`src/rtl/key_pulse_gen.sv`:
```
// Debounces an active-low pushbutton into a held level plus single-cycle pressed/released pulses.
// Define KEY_AUTOREPEAT_EN to build the auto-repeat of the pressed pulse while the key stays down.
module key_pulse_gen #(
  parameter int DEBOUNCE_CYCLES = 1000000,
  parameter int REPEAT_DELAY    = 25000000,
  parameter int REPEAT_PERIOD   = 10000000
) (
  input  logic clk,
  input  logic rst,
  input  logic key_n,
  output logic pressed,
  output logic held,
  output logic released
);

  localparam int MAX_A = (DEBOUNCE_CYCLES > REPEAT_DELAY) ? DEBOUNCE_CYCLES : REPEAT_DELAY;
  localparam int MAX_C = (MAX_A > REPEAT_PERIOD) ? MAX_A : REPEAT_PERIOD;
  localparam int CW    = (MAX_C > 2) ? $clog2(MAX_C) : 1;
  localparam logic [CW-1:0] DB_LAST = CW'(DEBOUNCE_CYCLES - 1);

  // IDLE: up | PRESS_WAIT: debouncing a press | DOWN: accepted down | RELEASE_WAIT: debouncing a release
  typedef enum logic [1:0] {
    S_IDLE,
    S_PRESS_WAIT,
    S_DOWN,
    S_RELEASE_WAIT
  } state_t;

  logic          r_sync1;
  logic          r_sync2;
  state_t        r_state;
  logic [CW-1:0] r_cnt;
  logic          r_pressed;
  logic          r_held;
  logic          r_released;

  logic          w_key_s;
  state_t        w_state_nxt;
  logic [CW-1:0] w_cnt_nxt;
  logic          w_pressed_nxt;
  logic          w_released_nxt;
  logic          w_held_nxt;

  assign w_key_s = r_sync2;

`ifdef KEY_AUTOREPEAT_EN
  localparam logic [CW-1:0] RD_LAST = CW'(REPEAT_DELAY - 1);
  localparam logic [CW-1:0] RP_LAST = CW'(REPEAT_PERIOD - 1);

  // r_rep_phase: 0 while waiting for the first repeat, 1 for the periodic ones
  logic          r_rep_phase;
  logic          w_rep_phase_nxt;
  logic [CW-1:0] w_rep_last;

  assign w_rep_last = r_rep_phase ? RP_LAST : RD_LAST;

  always_ff @(posedge clk or posedge rst) begin
    if (rst) r_rep_phase <= 1'b0;
    else     r_rep_phase <= w_rep_phase_nxt;
  end
`endif

  always_ff @(posedge clk or posedge rst) begin
    if (rst) begin
      r_sync1 <= 1'b0;
      r_sync2 <= 1'b0;
    end else begin
      r_sync1 <= ~key_n;
      r_sync2 <= r_sync1;
    end
  end

  always_comb begin
    w_state_nxt    = r_state;
    w_cnt_nxt      = r_cnt;
    w_pressed_nxt  = 1'b0;
    w_released_nxt = 1'b0;
`ifdef KEY_AUTOREPEAT_EN
    w_rep_phase_nxt = r_rep_phase;
`endif
    case (r_state)
      S_IDLE: begin
        if (w_key_s) begin
          w_state_nxt = S_PRESS_WAIT;
          w_cnt_nxt   = '0;
        end
      end
      S_PRESS_WAIT: begin
        if (!w_key_s) begin
          w_state_nxt = S_IDLE;
          w_cnt_nxt   = '0;
        end else if (r_cnt == DB_LAST) begin
          w_state_nxt   = S_DOWN;
          w_cnt_nxt     = '0;
          w_pressed_nxt = 1'b1;
`ifdef KEY_AUTOREPEAT_EN
          w_rep_phase_nxt = 1'b0;
`endif
        end else begin
          w_cnt_nxt = r_cnt + 1'b1;
        end
      end
      S_DOWN: begin
        if (!w_key_s) begin
          w_state_nxt = S_RELEASE_WAIT;
          w_cnt_nxt   = '0;
        end
`ifdef KEY_AUTOREPEAT_EN
        else if (r_cnt == w_rep_last) begin
          w_cnt_nxt       = '0;
          w_pressed_nxt   = 1'b1;
          w_rep_phase_nxt = 1'b1;
        end else begin
          w_cnt_nxt = r_cnt + 1'b1;
        end
`endif
      end
      S_RELEASE_WAIT: begin
        // a bounce back to down restarts the repeat interval but never re-pulses pressed
        if (w_key_s) begin
          w_state_nxt = S_DOWN;
          w_cnt_nxt   = '0;
        end else if (r_cnt == DB_LAST) begin
          w_state_nxt    = S_IDLE;
          w_cnt_nxt      = '0;
          w_released_nxt = 1'b1;
        end else begin
          w_cnt_nxt = r_cnt + 1'b1;
        end
      end
      default: begin
        w_state_nxt = S_IDLE;
        w_cnt_nxt   = '0;
      end
    endcase
  end

  assign w_held_nxt = (w_state_nxt == S_DOWN) || (w_state_nxt == S_RELEASE_WAIT);

  always_ff @(posedge clk or posedge rst) begin
    if (rst) begin
      r_state    <= S_IDLE;
      r_cnt      <= '0;
      r_pressed  <= 1'b0;
      r_held     <= 1'b0;
      r_released <= 1'b0;
    end else begin
      r_state    <= w_state_nxt;
      r_cnt      <= w_cnt_nxt;
      r_pressed  <= w_pressed_nxt;
      r_held     <= w_held_nxt;
      r_released <= w_released_nxt;
    end
  end

  assign pressed  = r_pressed;
  assign held     = r_held;
  assign released = r_released;

endmodule

```
`config.mk`:
```
export PLATFORM = ihp-sg13g2
export DESIGN_NAME = key_pulse_gen
export DESIGN_NICKNAME = d
export VERILOG_FILES = /design/src/rtl/key_pulse_gen.sv
export SDC_FILE = /design/constraint.sdc
export NUM_CORES = 1
export LEC_CHECK = 0
export BUFFER_PORTS_ARGS = -buffer_cell sg13g2_buf_2
export CAP_MARGIN = 15
export CORE_MARGIN = 24
export CORE_UTILIZATION = 44
export DETAILED_ROUTE_END_ITERATION = 16
export GPL_TIMING_DRIVEN = 0
export PLACE_DENSITY = 0.62
export REMOVE_ABC_BUFFERS = 1
export SLEW_MARGIN = 20
export SYNTH_ARGS = -nofsm -noshare
export SYNTH_HDL_FRONTEND = slang
export SYNTH_SLANG_ARGS = --single-unit
```
`constraint.sdc`:
```
create_clock -name clk -period 1.5 [get_ports clk]
set_input_delay 0.3 -clock clk [delete_from_list [all_inputs] [get_ports clk]]
set_output_delay 0.3 -clock clk [all_outputs]
set_load 0.02 [all_outputs]
```
# Word level (Yosys, flattened, before mapping)
# Cells that the tools add are included.
classes:
  n_eq_ne: 8
  addsub: 1
  bitwise_logic: 1
  mux: 18
  n_reduce_logical: 3
ops:
  columns: ["op", "n"]
  rows:
  - ["$mux W25", 5]
  - ["$pmux W25 S4", 1]
  - ["$add A25 B1 Y25 const B", 1]
  - ["$eq A25 B20 Y1 const B", 1]
  - ["$mux W2", 6]
  - ["$eq A2 B2 Y1 const B", 4]
  - ["$pmux W2 S4", 1]
  - ["$mux W1", 5]
  - ["$ne A2 B2 Y1 const B", 2]
  - ["$eq A2 B1 Y1 const B", 1]
  - ["$logic_not A2 Y1", 1]
  - ["$reduce_and A2 Y1", 1]
  - ["$logic_or A1 B1 Y1", 1]
  - ["$not A1 Y1", 1]
word_totals:
  elab_cells: 38
  out_inout_bits: 3
  regBits: 32

# Longest topological paths before layout
logic_depth:
  ltp_word: 6
  ltp_mapped: 7

# Least setup slack after synthesis
# No wires, ideal clock.
synth_path:
  path_kind: "flip-flop to flip-flop"
  start: "register r_cnt[6]"
  end: "register r_cnt[22]"
  setup_ns: 0.127
  t_arrival_ns: 1.097
  slack_ns: 0.276
  n_path_buf: 0
  period_less_slack_ns: 1.224
  stages_incl_launch_ff: 6
  path_cell_list: "dfrbpq_1 -> nand4_1 -> nor4_2 -> nand4_1 -> or2_1 -> a22oi_1"
synth_via:
  elab_chain_len: 4
synth_rtl:
  columns: ["element", "line_no", "rtl"]
  rows:
  - ["from (decl)", "32", "logic [CW-1:0] r_cnt;"]
  - ["from (signal assigned)", "149", "r_cnt <= w_cnt_nxt;"]
  - ["$add A25 B1 Y25 or $eq A25 B20 Y1 (tied branches)", null, null]
  - ["$mux W25 *", "92, 123", null]
  - ["$mux W25 (on tied branches)", "120, 89", null]
  - ["$pmux W25 S4 *", "81", "case (r_state)"]
# Every way passes the cells marked *; elsewhere a longest branch is shown, timed or not.
# A chain may end at the register's enable or synchronous reset.

# Worst setup path in the final report
layout_path:
  start: "register r_cnt[1]"
  end: "register r_cnt[22]"
# Same word-level chain as after synthesis.

==> implementation parameters <==
Parameter                              Value

Power
  Power consumption ... 1.59 mW
  Leakage power ... 214 nW
  Areal power density over the cells ... 467 nW/um2
  Maximum vdd drop ... 0.00184 V

Timing
  Clock period minus final worst setup slack ... 1380 ps
  Slew at the pin with the worst max-slew slack ... 311 ps
  Max-slew headroom at the worst pin ... 0.876
  Endpoints failing hold ... 0
  Upper clock frequency limit ... 723 MHz
  Final worst-path cycle share ... 0.922
  Number of setup violations in the final report ... 0
  Max-fanout violation count ... 0
  Max-slew violation total from the final report ... 0
  TNS Setup ... 0 ps
  Maximum clock skew at final layout ... 2.98 ps

Place
  Estimated wirelength of the detail-placed design ... 4180 um
  Buffers added on ports ... 5
  Placer Congestion ... 0.472

Yosys
  Multiplexer share of the synthesized area ... 0.00591
  Number of distinct library cells after synthesis ... 28
  Cell types occupying the most area after synthesis ... sg13g2_dfrbpq_1, sg13g2_o21ai_1, sg13g2_nand3_1, sg13g2_nor2_1, sg13g2_nand4_1
  Compound-gate portion of the synthesized area ... 0.143
  Netlist area before placement ... 3070 um2
  Post-synthesis average cell area ... 15.5 um2
  Simple-gate share of the synthesized area ... 0.296
  Commonest cells in the synthesized netlist ... sg13g2_dfrbpq_1, sg13g2_o21ai_1, sg13g2_nor2_1
  Main synth FF type ... sg13g2_dfrbpq_1
  Share of Yosys cell area claimed by the top area cell type ... 0.494
  Flop and latch count out of synthesis ... 31
  Most frequently used cell type in the post-synthesis netlist ... sg13g2_dfrbpq_1
  Post-synthesis xor/xnor area fraction ... 0.0142
  YS warnings ... 1
  Sequential element share of the synthesized area ... 0.494
  Largest area contributor in the synthesized netlist ... sg13g2_dfrbpq_1
  Gate count of the mapped netlist ... 198
  Largest family of logic cells by synthesized area ... simple AND/OR/NAND/NOR gates

Floorplanning
  Starting density of the core ... 0.463
  Full die area ... 17,300 um2
  Die Ht ... 132 um
  Number of rows created at floorplan ... 21
  Floorplan Core Area ... 6630 um2
  Boundary Pins ... 6
  Number of tap cells inserted ... 0
  Width of the die ... 132 um

Clock network
  Maximum clock insertion buffer count ... 2
  Clock H-tree levels ... 3
  Cell at the root of the clock tree ... sg13g2_buf_4
  CTS tree ... built
  CTS Sinks ... 31
  Insertion delay of the later-clocked pin in the worst-skew pair ... 220 ps
  Clock slew at reported path FFs ... 40 ps
  Total clock buffers created by CTS ... 9

Global route
  Antenna violations before repair ... 0
  Total grt overflow ... 0
  Number of global-route vias before repair ... 1,488
  Global-route usage over all layers ... 0.0480
  Maximum number of pins on one net before global-route repair ... 9
  First-pass GRT wire length ... 9310 um

Cells and area
  Area Growth Syn to Fin ... 11.2%
  Share of layout cells above drive strength 1 ... 0.113
  Final Net Count ... 234
  Number of antenna cells inserted ... 0

Route
  Post-DR vias/cell ... 6.93
  DRC ... 0
  Avg WL per Cell ... 25.3 um
  Metal4 layer wire length in the routed design ... 228 um
  Antenna-violating nets left ... 0
  Number of vias after detailed routing ... 1,595
  Final wirelength ... 5820 um
  Pre-antenna DRT Iters ... 4
  Metal2 wire length ... 3040 um
  DRT iter0 DRCs ... 123
  Top routing layer in use ... Metal4
  WL Metal3 ... 2550 um

Outcome
  Outcome ... finished, final reports clean

Critical path
  Crit Path Class ... flip-flop to flip-flop
  Element type at the critical path start ... flip-flop
  Type of destination of the critical path ... flip-flop
  Worst-path maximum fanout ... 7
  Signal arrival time at the worst endpoint ... 1480 ps
  CP Data Required Time ... 1590 ps

Flow run
  Number of max-capacitance violations reported ... 0

Min path
  Worst hold-check path type ... input pin to flip-flop
## what timing repair did
| item | CTS | global route |
|---|---|---|
| gates cloned | 0 | 0 |
| hold buffers | 0 | 0 |
| resized for setup | 0 | 2 |
| setup buffers | 5 | 3 |
| endpoints found under the setup margin | 17 | 7 |
| pin swaps | 2 | 3 |
## final timing paths
check	cells past startpoint	startpoint	endpoint	slack, ps
worst max-delay path	6	r_cnt[1]$_DFFE_PP0P_	r_cnt[22]$_DFFE_PP0P_	120
worst min-delay path	2	key_n	r_sync1$_DFF_PP0_	190
worst max register to register	6	r_cnt[1]$_DFFE_PP0P_	r_cnt[22]$_DFFE_PP0P_	120
worst min register to register	0	r_sync1$_DFF_PP0_	r_sync2$_DFF_PP0_	200
max in group asynchronous	4	rst	r_cnt[13]$_DFFE_PP0P_	720
min in group asynchronous	3	rst	released$_DFF_PP0_	450
## stage by stage
step	area, um2	hold slack [ps]	utilization	setup slack, ps	std cells
final	3420	191	0.515	117	230
after global routing	3420	175	0.515	-13.9	230
after CTS	3380	185	0.509	65.2	227
after detailed placement	3180	190	0.480	-269	212
after global placement	3060	184	0.461	-444	195
after floorplan	3010	184	-	-32.5	190
## cell families after synthesis
kind of cell           Yosys count
buffers and inverters           23
multiplexers                     1
XOR/XNOR                         3
flip-flops                      31
AO/OA/AOI/OAI                   44
AND/OR/NAND/NOR                 96
## critical path, cell delays in order (launching register included)
cell and delay, ps:
sg13g2_dfrbpq_1 250, sg13g2_nand4_1 170, sg13g2_buf_2 150, sg13g2_nor4_2 270
sg13g2_nand4_1 210, sg13g2_or2_1 140, sg13g2_a22oi_1 70
## state kept, by name, indices dropped and copies added, names as in the netlist
signal	count
r_sync2	1
pressed	1
r_state	1
held	1
r_sync1	1
released	1
r_cnt	25
## layout by cell type, fill, tap and decap left out, drive strengths merged
master | synthesis | routed
nand2b | 2 | 2
and3 | 1 | 1
nor2b | 3 | 3
nand3b | 1 | 1
o21ai | 22 | 22
buf | 8 | 39
a21o | 7 | 7
nor2 | 22 | 22
or2 | 1 | 1
nand4 | 12 | 12
dfrbpq | 31 | 31
nor4 | 3 | 3
xor2 | 2 | 2
nor3 | 10 | 10
a21oi | 6 | 6
and2 | 2 | 2
a22oi | 9 | 9
nand3 | 20 | 20
or3 | 1 | 1
inv | 15 | 16
xnor2 | 1 | 1
or4 | 2 | 2
and4 | 2 | 2
mux2 | 1 | 1
nand2 | 14 | 14
## report_power, final
| group | switching [mW] | internal (mW) |
|---|---|---|
| Clock | 0.188 | 0.221 |
| Sequential | 0.00652 | 1.12 |
| Combinational | 0.0413 | 0.0157 |
## final cells by class
class	count	area, um2
Fill cell	376	3210
Sequential cell	31	1520
Multi-Input combinational cell	144	1420
Timing Repair Buffer	30	258
Clock buffer	9	131
Inverter	15	81.6
Clock inverter	1	5.44
## routing by layer
| metal | up-vias | global-route usage |
|---|---|---|
| Metal1 | 799 | - |
| Metal2 | 753 | 0.125 |
| Metal3 | 43 | 0.0730 |
| Metal4 | 0 | 0 |
| Metal5 | - | 0 |
No activity file was read; power rests on OpenSTA's default activity.
